===== config.mk =====
export PLATFORM = ihp-sg13g2
export DESIGN_NAME = uart_event_rx
export DESIGN_NICKNAME = d
export VERILOG_FILES = /design/src/rtl/uart_event_rx.sv
export SDC_FILE = /design/constraint.sdc
export NUM_CORES = 1
export LEC_CHECK = 0
export BUFFER_PORTS_ARGS = -buffer_cell sg13g2_buf_2
export CORE_ASPECT_RATIO = 0.5
export CORE_MARGIN = 24
export CORE_UTILIZATION = 35
export CTS_BUF_LIST = sg13g2_buf_16
export DETAILED_ROUTE_END_ITERATION = 8
export PLACE_DENSITY = 0.52
export SETUP_SLACK_MARGIN = 0.05
export SLEW_MARGIN = 20
export SYNTH_ARGS = -nofsm -noshare
export SYNTH_HDL_FRONTEND = slang
export SYNTH_SLANG_ARGS = --single-unit

===== constraint.sdc =====
create_clock -name clk -period 2.1 [get_ports clk]
set_input_delay 0 -clock clk [delete_from_list [all_inputs] [get_ports clk]]
set_output_delay 0 -clock clk [all_outputs]
set_load 0.05 [all_outputs]

===== src/rtl/uart_event_rx.sv =====
// 8N1 UART receiver plus ASCII line parser turning "IIII,S*16,E*16,D*16\n" hex lines into events.
// Define LOWERCASE_HEX_EN to also accept 'a'-'f' as hex digits.
module uart_event_rx #(
    parameter int CLK_HZ = 100_000_000,
    parameter int BAUD   = 1_000_000
) (
    input  logic        clk,
    input  logic        rst,
    input  logic        rx,
    output logic        evt_valid,
    input  logic        evt_ready,
    output logic [15:0] evt_id,
    output logic [63:0] evt_start_ts,
    output logic [63:0] evt_end_ts,
    output logic [63:0] evt_delta,
    output logic        err_pulse
);

    localparam int BIT_CYCLES = CLK_HZ / BAUD;
    localparam int HALF_BIT   = BIT_CYCLES / 2;
    localparam int CW         = $clog2(BIT_CYCLES + 1);

    typedef enum logic [2:0] {R_IDLE, R_START, R_DATA, R_STOP, R_BREAK} rx_state_t;
    typedef enum logic [3:0] {P_ID, P_C1, P_S, P_C2, P_E, P_C3, P_D, P_NL, P_RESYNC} p_state_t;

    function automatic logic [4:0] hex_val(input logic [7:0] c);
        logic [4:0] r;
        r = 5'd0;
        if (c >= 8'h30 && c <= 8'h39)      r = {1'b1, c[3:0]};
        else if (c >= 8'h41 && c <= 8'h46) r = {1'b1, c[3:0] + 4'd9};
`ifdef LOWERCASE_HEX_EN
        else if (c >= 8'h61 && c <= 8'h66) r = {1'b1, c[3:0] + 4'd9};
`endif
        return r;
    endfunction

    // Both synchronizer flops reset to the idle level so reset never fakes a start bit.
    logic rx_m, rx_s;
    always_ff @(posedge clk) begin
        if (rst) begin
            rx_m <= 1'b1;
            rx_s <= 1'b1;
        end else begin
            // NOTE: registers use non-blocking assignments so every flop samples pre-edge values.
            rx_m <= rx;
            rx_s <= rx_m;
        end
    end

    rx_state_t      rx_state, rx_state_nx;
    logic [CW-1:0]  bit_cnt;
    logic [2:0]     bit_idx;
    logic [7:0]     rx_shift;
    logic           tick, half_tick, byte_stb, frame_err;

    assign tick      = (bit_cnt == CW'(BIT_CYCLES - 1));
    assign half_tick = (bit_cnt == CW'(HALF_BIT - 1));

    always_comb begin
        // NOTE: every combinational output is defaulted first so no latch is inferred.
        rx_state_nx = rx_state;
        byte_stb    = 1'b0;
        frame_err   = 1'b0;
        case (rx_state)
            R_IDLE:  if (!rx_s) rx_state_nx = R_START;
            R_START: if (half_tick) rx_state_nx = rx_s ? R_IDLE : R_DATA;
            R_DATA:  if (tick && bit_idx == 3'd7) rx_state_nx = R_STOP;
            R_STOP: begin
                if (tick) begin
                    if (rx_s) begin
                        byte_stb    = 1'b1;
                        rx_state_nx = R_IDLE;
                    end else begin
                        frame_err   = 1'b1;
                        rx_state_nx = R_BREAK;
                    end
                end
            end
            R_BREAK: if (rx_s) rx_state_nx = R_IDLE;
            default: rx_state_nx = R_IDLE;
        endcase
    end

    always_ff @(posedge clk) begin
        if (rst) begin
            rx_state <= R_IDLE;
            bit_cnt  <= '0;
            bit_idx  <= '0;
            rx_shift <= '0;
        end else begin
            rx_state <= rx_state_nx;
            // The bit timer restarts on every state change and every full bit period.
            if (rx_state != rx_state_nx || tick) bit_cnt <= '0;
            else                                 bit_cnt <= bit_cnt + 1'b1;
            if (rx_state == R_START) bit_idx <= '0;
            if (rx_state == R_DATA && tick) begin
                rx_shift <= {rx_s, rx_shift[7:1]};
                bit_idx  <= bit_idx + 1'b1;
            end
        end
    end

    p_state_t    p_state, p_nx, field_nx, comma_nx;
    logic [63:0] acc, acc_sh;
    logic [3:0]  dig_cnt, last_dig;
    logic [15:0] id_w;
    logic [63:0] s_w, e_w;
    logic [4:0]  hv;
    logic        is_nl, is_comma;
    logic        syn_err, ovr_err, dig_shift, field_done, acc_clr, load_evt;

    assign hv       = hex_val(rx_shift);
    assign is_nl    = (rx_shift == 8'h0A);
    assign is_comma = (rx_shift == 8'h2C);
    assign acc_sh   = {acc[59:0], hv[3:0]};

    always_comb begin
        last_dig = (p_state == P_ID) ? 4'd3 : 4'd15;
        field_nx = P_NL;
        comma_nx = P_D;
        case (p_state)
            P_ID:    field_nx = P_C1;
            P_S:     field_nx = P_C2;
            P_E:     field_nx = P_C3;
            P_C1:    comma_nx = P_S;
            P_C2:    comma_nx = P_E;
            default: ;
        endcase
    end

    always_comb begin
        p_nx       = p_state;
        syn_err    = 1'b0;
        ovr_err    = 1'b0;
        dig_shift  = 1'b0;
        field_done = 1'b0;
        acc_clr    = 1'b0;
        load_evt   = 1'b0;
        if (frame_err) begin
            p_nx = P_RESYNC;
        end else if (byte_stb) begin
            case (p_state)
                P_ID, P_S, P_E, P_D: begin
                    if (hv[4]) begin
                        dig_shift = 1'b1;
                        if (dig_cnt == last_dig) begin
                            field_done = 1'b1;
                            p_nx       = field_nx;
                        end
                    end else if (is_nl) begin
                        syn_err = 1'b1;
                        acc_clr = 1'b1;
                        p_nx    = P_ID;
                    end else begin
                        syn_err = 1'b1;
                        p_nx    = P_RESYNC;
                    end
                end
                P_C1, P_C2, P_C3: begin
                    if (is_comma) begin
                        acc_clr = 1'b1;
                        p_nx    = comma_nx;
                    end else if (is_nl) begin
                        syn_err = 1'b1;
                        acc_clr = 1'b1;
                        p_nx    = P_ID;
                    end else begin
                        syn_err = 1'b1;
                        p_nx    = P_RESYNC;
                    end
                end
                P_NL: begin
                    if (is_nl) begin
                        acc_clr = 1'b1;
                        p_nx    = P_ID;
                        if (evt_valid && !evt_ready) ovr_err  = 1'b1;
                        else                         load_evt = 1'b1;
                    end else begin
                        syn_err = 1'b1;
                        p_nx    = P_RESYNC;
                    end
                end
                P_RESYNC: begin
                    if (is_nl) begin
                        acc_clr = 1'b1;
                        p_nx    = P_ID;
                    end
                end
                default: p_nx = P_RESYNC;
            endcase
        end
    end

    always_ff @(posedge clk) begin
        if (rst) begin
            p_state      <= P_ID;
            acc          <= '0;
            dig_cnt      <= '0;
            id_w         <= '0;
            s_w          <= '0;
            e_w          <= '0;
            evt_valid    <= 1'b0;
            evt_id       <= '0;
            evt_start_ts <= '0;
            evt_end_ts   <= '0;
            evt_delta    <= '0;
            err_pulse    <= 1'b0;
        end else begin
            p_state <= p_nx;
            if (acc_clr) begin
                acc     <= '0;
                dig_cnt <= '0;
            end else if (dig_shift) begin
                acc     <= acc_sh;
                dig_cnt <= dig_cnt + 1'b1;
            end
            if (field_done && p_state == P_ID) id_w <= acc_sh[15:0];
            if (field_done && p_state == P_S)  s_w  <= acc_sh;
            if (field_done && p_state == P_E)  e_w  <= acc_sh;
            // The delta field is still in acc when the newline arrives.
            if (load_evt) begin
                evt_valid    <= 1'b1;
                evt_id       <= id_w;
                evt_start_ts <= s_w;
                evt_end_ts   <= e_w;
                evt_delta    <= acc;
            end else if (evt_valid && evt_ready) begin
                evt_valid <= 1'b0;
            end
            err_pulse <= frame_err | syn_err | ovr_err;
        end
    end

endmodule

==> results.py, run 1 <==
metrics = {
    "status": {
        "status": "complete, but fails checks",
        "violations": "fanout limit",
    },
    "route": {
        "drt-total-wl_um": 73700,
        "ant_nets": 0,
        "drc": 0,
        "avgRoutedWirePerCell_um": 28.1,
        "wl_metal3_um": 33100,
        "drt_iter0_drc": 498,
        "viasPerCell": 5.37,
        "metal2_length_um": 40000,
        "wl_metal4_um": 522,
        "num_vias": 14100,
        "firstDrtPassIters": 5,
    },
    "clock_network": {
        "cts_sinks": 449,
        "cts_made_buffers": 74,
        "root_buffer": "buf_16",
        "insertion_delay_ns": 0.32,
        "postCtsSetupRepairBufs": 0,
        "cts.path.max_buffers": 3,
        "clkTransAtPathRegs_ns": 0.02,
        "cts_tree": "built",
        "cts_htree_levels": 4,
    },
    "sta": {
        "worst_hold_slack_ns": 0.213,
        "period_share_pct": 88.5,
        "setup_tns_ns": 0,
        "rsz0062_at_grt": "false",
        "slew-limit-headroom_pct": 86.5,
        "finalCriticalPeriod_ns": 1.86,
        "max_freq_ghz": 0.538,
        "finalSetupViolations": 0,
        "tightest_slew_ns": 0.339,
        "final_max_slew_viol_count": 0,
        "drv_fanout": 1,
        "finalHoldViolCount": 0,
        "skew_ns": 0.00839,
    },
    "critical_path": {
        "startpoint_type": "flop",
        "crit_chain": "and2_1 > and4_1 > and2_1 > nand4_1 > buf_4 > buf_2 > buf_1 > mux2_1",
        "cp.arrival_ns": 2.06,
        "path_buf_inv": 3,
        "rr_worst_depth": 8,
        "critPathMaxStageDelay_ns": 0.24,
        "crit_start": "bit_cnt[1]",
        "crit_cells": 8,
        "r2r_start": "bit_cnt[1]",
        "path_max_fanout": 8,
        "r2r_end": "evt_start_ts[4]",
        "endpoint": "evt_start_ts[4]",
        "end_kind": "flop",
        "worst_path_max_delay_cell": "and4_1",
        "worst_ep_required_time_ns": 2.30,
        "cpMostUsedCell": "and2_1",
        "crit_family": "simple AND/OR/NAND/NOR gates",
        "reg2reg_slack_ns": 0.24,
        "critical_path_class": "reg2reg",
    },
    "global_route": {
        "grt_pass1_vias": 15400,
        "grt_max_degree": 17,
        "grt_antenna_before_repair": 0,
        "grt_overflow": 0,
        "grt_pass1_wl_um": 112000,
        "grt_usage_pct": 6.42,
    },
    "synthesis": {
        "yosys_warnings": 1,
        "synth_seq_cells": 449,
        "ys_types": 37,
        "ys.flop_type": "dfrbpq_1",
        "synth.avg_cell_area_um2": 21.4,
        "syn_inst": 1811,
        "syn_area_um2": 38700,
        "ys_seq_area_share_pct": 56.8,
    },
    "layout": {
        "multi_input_comb_area_um2": 14300,
        "fin_nets": 2615,
        "register_area_um2": 22000,
        "drive_gt1_share_pct": 13.1,
        "utilization_pct": 43.6,
        "antenna_cells": 0,
        "final_cell_mix": "449 x dfrbpq_1, 449 x tiehi, 422 x nor2b_1",
        "final_cell_count_no_fill": 2618,
        "area_growth_pct": 22.1,
        "fill_cells": 6416,
    },
    "worst_hold_path": {
        "hold_class": "in2reg",
        "hold_depth": 3,
    },
    "die": {
        "chipHeight_um": 283,
        "fp.coreArea_um2": 108000,
        "ios": 214,
        "dieArea_um2": 147000,
        "taps": 0,
        "die_w_um": 519,
        "fp-row-count": 61,
        "start_util_pct": 35.7,
    },
    "run": {
        "drv_cap": 0,
    },
    "power": {
        "power.density_nw_per_um2": 428,
        "leakage_nw": 4100,
        "total_power_mw": 20.3,
        "vdd_drop_max_uv": 7190,
    },
    "placed_design": {
        "port_buffers": 213,
        "dp_hpwl_um": 56500,
        "place_inst": 2532,
        "gp_congestion": 0.487,
    },
}
==> Yosys cell counts (2+ instances only) <==
| cell | instances | area share [%] |
|---|---|---|
| nor3_1 | 12 | 0.28 |
| buf_4 | 34 | 1.3 |
| nand2_1 | 25 | 0.47 |
| dfrbpq_1 | 449 | 57 |
| nand3b_1 | 7 | 0.23 |
| buf_8 | 30 | 1.8 |
| a221oi_1 | 73 | 2.7 |
| a21oi_1 | 23 | 0.54 |
| xnor2_1 | 6 | 0.22 |
| nand3_1 | 69 | 1.6 |
| nand2b_1 | 7 | 0.16 |
| o21ai_1 | 78 | 1.8 |
| buf_16 | 6 | 0.70 |
| and3_1 | 5 | 0.16 |
| or2_1 | 5 | 0.12 |
| nor2_2 | 2 | 0.056 |
| and2_1 | 9 | 0.21 |
| and4_1 | 7 | 0.26 |
| buf_1 | 85 | 1.6 |
| mux2_1 | 354 | 17 |
| or3_1 | 2 | 0.066 |
| nor4_1 | 7 | 0.20 |
| inv_1 | 10 | 0.14 |
| nor2b_1 | 422 | 9.9 |
| nand4_1 | 10 | 0.28 |
| nor2_1 | 22 | 0.41 |
| a21o_1 | 5 | 0.16 |
| buf_2 | 31 | 0.73 |
| a22oi_1 | 8 | 0.22 |
==> logic make-up after synthesis <==
| family | count (synthesis) | synth area share [%] |
|---|---|---|
| AOI/OAI and AO/OA | 188 | 5.53 |
| other | 1 | 0.0187 |
| muxes | 354 | 16.6 |
| and+or+nand+nor | 615 | 14.6 |
| DFF | 449 | 56.8 |
| xor gates and xnor gates | 7 | 0.262 |
| buffers and inverters | 197 | 6.28 |
==> metal layers <==
layer   GRT usage (%)  part of all wire (%)  up-vias
Metal1              -                     -     7784
Metal4         0.0170                  0.71        0
Metal5              0                     0        -
Metal3           10.7                    45       84
Metal2           15.4                    54     6197
==> state kept, by name, indices dropped and copies added (netlist names), 16 cells and up <==
name	flops
evt_delta	64
s_w	64
evt_start_ts	64
id_w	16
acc	64
e_w	64
evt_end_ts	64
evt_id	16
==> worst min-delay path, stage by stage <==
cell and delay (ns):
dlygate4sd3_1 0.34, buf_2 0.07, or2_1 0.06
==> stage by stage <==
| stage | setup WS (ns) | instance area [um^2] |
|---|---|---|
| 2_1_floorplan | 0.606 | 42000 |
| 3_3_place_gp | 0.255 | 43500 |
| 3_5_place_dp | 0.220 | 43500 |
| 4_1_cts | 0.231 | 47300 |
| 5_1_grt | 0.0745 | 47300 |
| 6_report | 0.242 | 47300 |
==> layout make-up <==
type | instances | area share [%]
Clock buffer | 82 | 7.86
Clock inverter | 1 | 0.0115
Inverter | 11 | 0.130
Multi-Input combinational cell | 1164 | 30.2
Sequential cell | 449 | 46.5
Tie cell | 449 | 6.89
Timing Repair Buffer | 462 | 8.39
==> repair_timing <==
action                                 4_1_cts  5_1_grt
hold buffers                                 3        0
endpoints found under the hold margin        3        0
setup endpoints to repair                    0        1
resized for setup                            0        1
==> report_power, final <==
group	switching, mW	internal (mW)
Sequential	0.00597	11.6
Clock	2.75	5.67
Combinational	0.198	0.0382
Total	2.95	17.3
==> how the worst min path moves through the flow <==
stage          from  endpoint  slack (ns)
2_1_floorplan    rx      rx_m        0.11
3_3_place_gp     rx      rx_m        0.17
3_5_place_dp     rx      rx_m        0.17
4_1_cts          rx      rx_m        0.16
5_1_grt          rx      rx_m        0.18
6_report         rx      rx_m        0.21
No activity file was read; power rests on OpenSTA's default activity.
==> run 2, diff against run 1 <==
--- a/config.mk
+++ b/config.mk
@@ -5,13 +5,13 @@
 export SDC_FILE = /design/constraint.sdc
 export NUM_CORES = 1
 export LEC_CHECK = 0
-export BUFFER_PORTS_ARGS = -buffer_cell sg13g2_buf_2
 export CORE_ASPECT_RATIO = 0.5
 export CORE_MARGIN = 24
 export CORE_UTILIZATION = 35
 export CTS_BUF_LIST = sg13g2_buf_16
 export DETAILED_ROUTE_END_ITERATION = 8
-export PLACE_DENSITY = 0.52
+export DONT_BUFFER_PORTS = 1
+export PLACE_DENSITY = 0.5
 export SETUP_SLACK_MARGIN = 0.05
 export SLEW_MARGIN = 20
 export SYNTH_ARGS = -nofsm -noshare
==> constraint.sdc (replaced) <==
create_clock -name clk -period 2.15 [get_ports clk]
set_input_delay 0 -clock clk [delete_from_list [all_inputs] [get_ports clk]]
set_output_delay 0 -clock clk [all_outputs]
set_load 0.05 [all_outputs]
==> results.py, run 2 (same netlist as run 1, synthesis figures left out) <==
metrics = {
    "power": {
        "p_comb_share_pct": 0.6,
        "power_frac_clock_pct": 41.9,
        "p_int_mw": 16.9,
        "power.density_nw_per_um2": 439,
        "p_switching_mw": 2.83,
        "leakage_nw": 4240,
        "swShare_pct": 14.4,
        "vdd_drop_max_uv": 6740,
        "p_seq_share_pct": 57.5,
    },
    "sta": {
        "final_max_slew_viol_count": 0,
        "slew-limit-headroom_pct": 80.5,
        "setup_tns_ns": 0,
        "finalHoldViolCount": 115,
        "max_freq_ghz": 0.520,
        "rsz0062_at_grt": "false",
        "period_share_pct": 89.5,
        "finalSetupViolations": 0,
        "skew_ns": 0.00964,
        "tightest_slew_ns": 0.489,
        "layout_setup_ws_ns": 0.226,
        "drv_fanout": 1,
        "worst_hold_slack_ns": -0.119,
        "finalCriticalPeriod_ns": 1.92,
    },
    "placed_design": {
        "dp_hpwl_um": 50400,
        "port_buffers": 0,
        "gp_congestion": 0.481,
        "post-place-ws_ns": -0.0302,
    },
    "global_route": {
        "grt_overflow": 0,
        "grt_pass1_wl_um": 109000,
        "metal2_usage_pct": 14.9,
        "grt_pass1_vias": 14500,
        "grt_antenna_before_repair": 0,
        "busiest_layer": "Metal2",
        "use_metal3_pct": 10.8,
        "grt_use_metal4_pct": 0,
        "grt_max_degree": 492,
        "grt_usage_pct": 6.32,
    },
    "die": {
        "die_w_um": 519,
        "fp-row-count": 61,
        "dieArea_um2": 147000,
        "fp.coreArea_um2": 108000,
        "chipHeight_um": 283,
        "taps": 0,
        "start_util_pct": 35.7,
        "ios": 214,
    },
    "critical_path": {
        "crit_chain": "buf_1 > nor3_1 > or4_1 > a21oi_2 > buf_1 > buf_2 > buf_2 > buf_1 > nand3_1 > a221oi_1",
        "cp.arrival_ns": 2.09,
        "worst_path_max_delay_cell": "or4_1",
        "critical_path_class": "reg2reg",
        "startpoint_type": "flop",
        "critPathMaxStageDelay_ns": 0.29,
        "end_kind": "flop",
        "path_max_fanout": 8,
        "worst_ep_required_time_ns": 2.31,
        "cpMostUsedCell": "buf_1",
    },
    "clock_network": {
        "cts_made_buffers": 74,
        "root_buffer": "buf_16",
        "clkTransAtPathRegs_ns": 0.02,
        "cts_tree": "built",
        "insertion_delay_ns": 0.32,
        "cts_htree_levels": 4,
        "cts.path.max_buffers": 3,
        "cts_sinks": 449,
    },
    "route": {
        "drc": 0,
        "viasPerCell": 5.66,
        "firstDrtPassIters": 5,
        "avgRoutedWirePerCell_um": 31.1,
        "num_vias": 13200,
        "ant_nets": 0,
        "drt_iter0_drc": 465,
        "drt-total-wl_um": 72500,
    },
    "layout": {
        "area_growth_pct": 15.9,
        "fin_nets": 2329,
        "antenna_cells": 0,
        "final_cell_mix": "449 x dfrbpq_1, 449 x tiehi, 422 x nor2b_1",
        "drive_gt1_share_pct": 5.96,
    },
    "status": {
        "status": "complete, but fails checks",
        "violations": "hold timing, fanout limit",
    },
    "worst_hold_path": {
        "hold_class": "in2reg",
    },
    "run": {
        "drv_cap": 0,
    },
}
[run 2: cell count changes in the layout (fill, tap and decap cells not counted), sizes merged]
cell | before | now
buf | 541 | 255
[run 2: critical path: cells and delay by family (launching register included)]
kind	cells	cell delay, ns
buffers and inverters	5	0.77
and+or+nand+nor	3	0.46
AOI/OAI and AO/OA	2	0.31
DFF	1	0.22
[run 2: timing repair]
| item | in CTS | in global routing |
|---|---|---|
| pin swaps | 1 | 0 |
| hold buffers | 3 | 0 |
| resized for setup | 0 | 3 |
| hold endpoints to repair | 23 | 0 |
| setup endpoints to repair | 142 | 19 |
| setup buffers | 2 | 0 |
[run 2: power by group through the flow]
stage                     clock network (mW)  logic, mW  registers [mW]
after CTS                               8.41      0.106            11.3
final                                   8.26      0.119            11.3
after global routing                    8.74      0.144            11.3
after floorplan                            0      0.179            11.4
after global placement                     0     0.0981            11.4
after detailed placement                   0     0.0981            11.4
[run 2: per-layer routing]
metal	share of wire (%)	wire (um)
Metal5	0	0
Metal4	0.61	445
Metal3	46	33500
Metal2	53	38500
[run 2: worst paths after layout]
kind	startpoint	to	slack, ns	depth (start not counted)
worst max-delay path	rx_shift[1]	acc[34]	0.23	10
worst min-delay path	rst	acc[0]	-0.12	1
worst max register to register	rx_shift[1]	acc[34]	0.23	10
worst min register to register	rx_m	rx_s	0.28	1
[run 2: area by class of cell]
cell class	instances	area, um^2
multi-input cells	1164	14300
inverters	11	61.7
clock buffers	82	3720
flip-flops and latches	449	22000
repair buffers	176	1560
fillers	6372	63600
tie cells	449	3260
clock inverters	1	5.44
[run 2: stage by stage]
step	std cells	area (um^2)	utilization (%)	hold WS [ns]	total power, mW
2_1_floorplan	2259	42000	-	0.105	11.6
3_3_place_gp	2240	41100	37.9	0.110	11.5
3_5_place_dp	2240	41100	37.9	0.111	11.5
4_1_cts	2328	44900	41.4	0.0180	19.8
5_1_grt	2332	44900	41.4	0.0325	20.2
6_report	2332	44900	41.4	-0.119	19.7
==> run 3, diff against run 2 <==
==> constraint.sdc (replaced) <==
create_clock -name clk -period 1.85 [get_ports clk]
set_input_delay 0 -clock clk [delete_from_list [all_inputs] [get_ports clk]]
set_output_delay 0 -clock clk [all_outputs]
set_load 0.05 [all_outputs]
==> results.py, run 3 (same netlist as run 1, synthesis figures left out) <==
metrics = {
    "status": {
        "status": "complete, but fails checks",
        "violations": "hold timing, fanout limit",
    },
    "critical_path": {
        "reg2reg_slack_ns": 0.12,
        "end_kind": "flop",
        "startpoint_type": "flop",
        "path_max_fanout": 8,
        "rr_worst_depth": 7,
        "r2r_end": "s_w[5]",
        "worst_ep_required_time_ns": 2.05,
        "critical_path_class": "reg2reg",
        "r2r_start": "p_state[3]",
        "cp.arrival_ns": 1.93,
    },
    "die": {
        "start_util_pct": 35.7,
        "taps": 0,
        "fp.coreArea_um2": 108000,
        "dieArea_um2": 147000,
        "die_w_um": 519,
        "chipHeight_um": 283,
        "ios": 214,
        "fp-row-count": 61,
    },
    "sta": {
        "rsz0062_at_grt": "true",
        "skew_ns": 0.0142,
        "finalHoldViolCount": 40,
        "period_share_pct": 93.5,
        "setup_tns_ns": 0,
        "slew-limit-headroom_pct": 83.3,
        "finalCriticalPeriod_ns": 1.73,
        "drv_fanout": 1,
        "finalSetupViolations": 0,
        "max_freq_ghz": 0.578,
        "tightest_slew_ns": 0.419,
        "final_max_slew_viol_count": 0,
        "layout_setup_ws_ns": 0.120,
        "worst_hold_slack_ns": -0.0793,
    },
    "worst_hold_path": {
        "hold_end": "acc[40]",
        "hold_class": "in2reg",
        "min_from": "rst",
        "hold_depth": 1,
    },
    "clock_network": {
        "cts_htree_levels": 4,
        "insertion_delay_ns": 0.32,
        "clkTransAtPathRegs_ns": 0.02,
        "root_buffer": "buf_16",
        "cts_made_buffers": 74,
        "cts.path.max_buffers": 3,
        "cts_tree": "built",
        "cts_sinks": 449,
    },
    "route": {
        "ant_nets": 0,
        "drt-total-wl_um": 72500,
        "avgRoutedWirePerCell_um": 30.9,
        "drc": 0,
        "viasPerCell": 5.64,
        "num_vias": 13200,
        "firstDrtPassIters": 4,
        "drt_iter0_drc": 550,
    },
    "layout": {
        "area_growth_pct": 16.3,
        "fill_cells": 6421,
        "fin_nets": 2340,
        "antenna_cells": 0,
        "final_cell_mix": "449 x dfrbpq_1, 449 x tiehi, 422 x nor2b_1",
        "drive_gt1_share_pct": 6.79,
        "design_area_um2": 45100,
    },
    "global_route": {
        "grt_max_degree": 456,
        "grt_pass1_wl_um": 108000,
        "grt_pass1_vias": 14500,
        "grt_overflow": 0,
        "grt_antenna_before_repair": 0,
        "grt_usage_pct": 6.27,
    },
    "placed_design": {
        "gp_congestion": 0.482,
        "port_buffers": 0,
        "dp_hpwl_um": 51100,
        "post-place-ws_ns": 0.0761,
        "place_area_um2": 41200,
    },
    "run": {
        "drv_cap": 0,
    },
    "power": {
        "power.density_nw_per_um2": 508,
        "vdd_drop_max_uv": 6710,
        "leakage_nw": 4230,
    },
}
run 3: worst max path at each step:
| stage | slack [ns] | cells after the start | endpoint | start |
|---|---|---|---|---|
| after floorplan | 0.36 | 11 | s_w[3] | rx_shift[3] |
| after global placement | 0.09 | 7 | s_w[5] | p_state[2] |
| after detailed placement | 0.08 | 7 | evt_start_ts[1] | bit_cnt[6] |
| after CTS | 0.07 | 8 | acc[37] | bit_cnt[6] |
| after global routing | 0.01 | 9 | acc[46] | rx_shift[2] |
| final | 0.12 | 7 | s_w[5] | p_state[3] |
run 3: critical path: stages (launching register included):
cell	delay, ns
dfrbpq_1	0.22
nor4_1	0.29
mux2_1	0.17
and2_1	0.14
and4_1	0.28
buf_2	0.15
buf_2	0.18
mux2_1	0.20
run 3: final cells by class:
type	instances	area [um^2]	area share (%)
multi-input combinational	1164	14300	31.8
tie	449	3260	7.23
sequential	449	22000	48.8
timing repair buffer	187	1700	3.77
inverter	11	61.7	0.137
clock inverter	1	5.44	0.0121
clock buffer	82	3720	8.26
run 3: stage by stage:
stage	util, %	total power [mW]	cells	hold WS (ns)
after detailed placement	37.9	13.4	2244	0.127
after global routing	41.5	23.5	2343	0.115
after floorplan	-	13.5	2259	0.105
after CTS	41.4	23.0	2330	0.0515
after global placement	37.9	13.4	2244	0.112
final	41.5	22.9	2343	-0.0793
run 3: what timing repair did:
action | CTS | global route
setup buffers | 0 | 4
resized for setup | 0 | 14
endpoints found under the hold margin | 57 | 0
setup endpoints to repair | 0 | 215
hold buffers | 3 | 0
run 3: routing by layer:
layer   wire length (um)  up-vias  track usage [%]
Metal1                 -     7213                -
Metal2             39100     5955             14.8
Metal3             33200       39             10.7
Metal4               141        0                0
Metal5                 0        -                0
run 3: where the power goes:
| group | total [mW] | switching [mW] | internal, mW |
|---|---|---|---|
| clock | 9.55 | 3.12 | 6.43 |
| sequential | 13.2 | 0.00586 | 13.2 |
| combinational | 0.149 | 0.132 | 0.0164 |
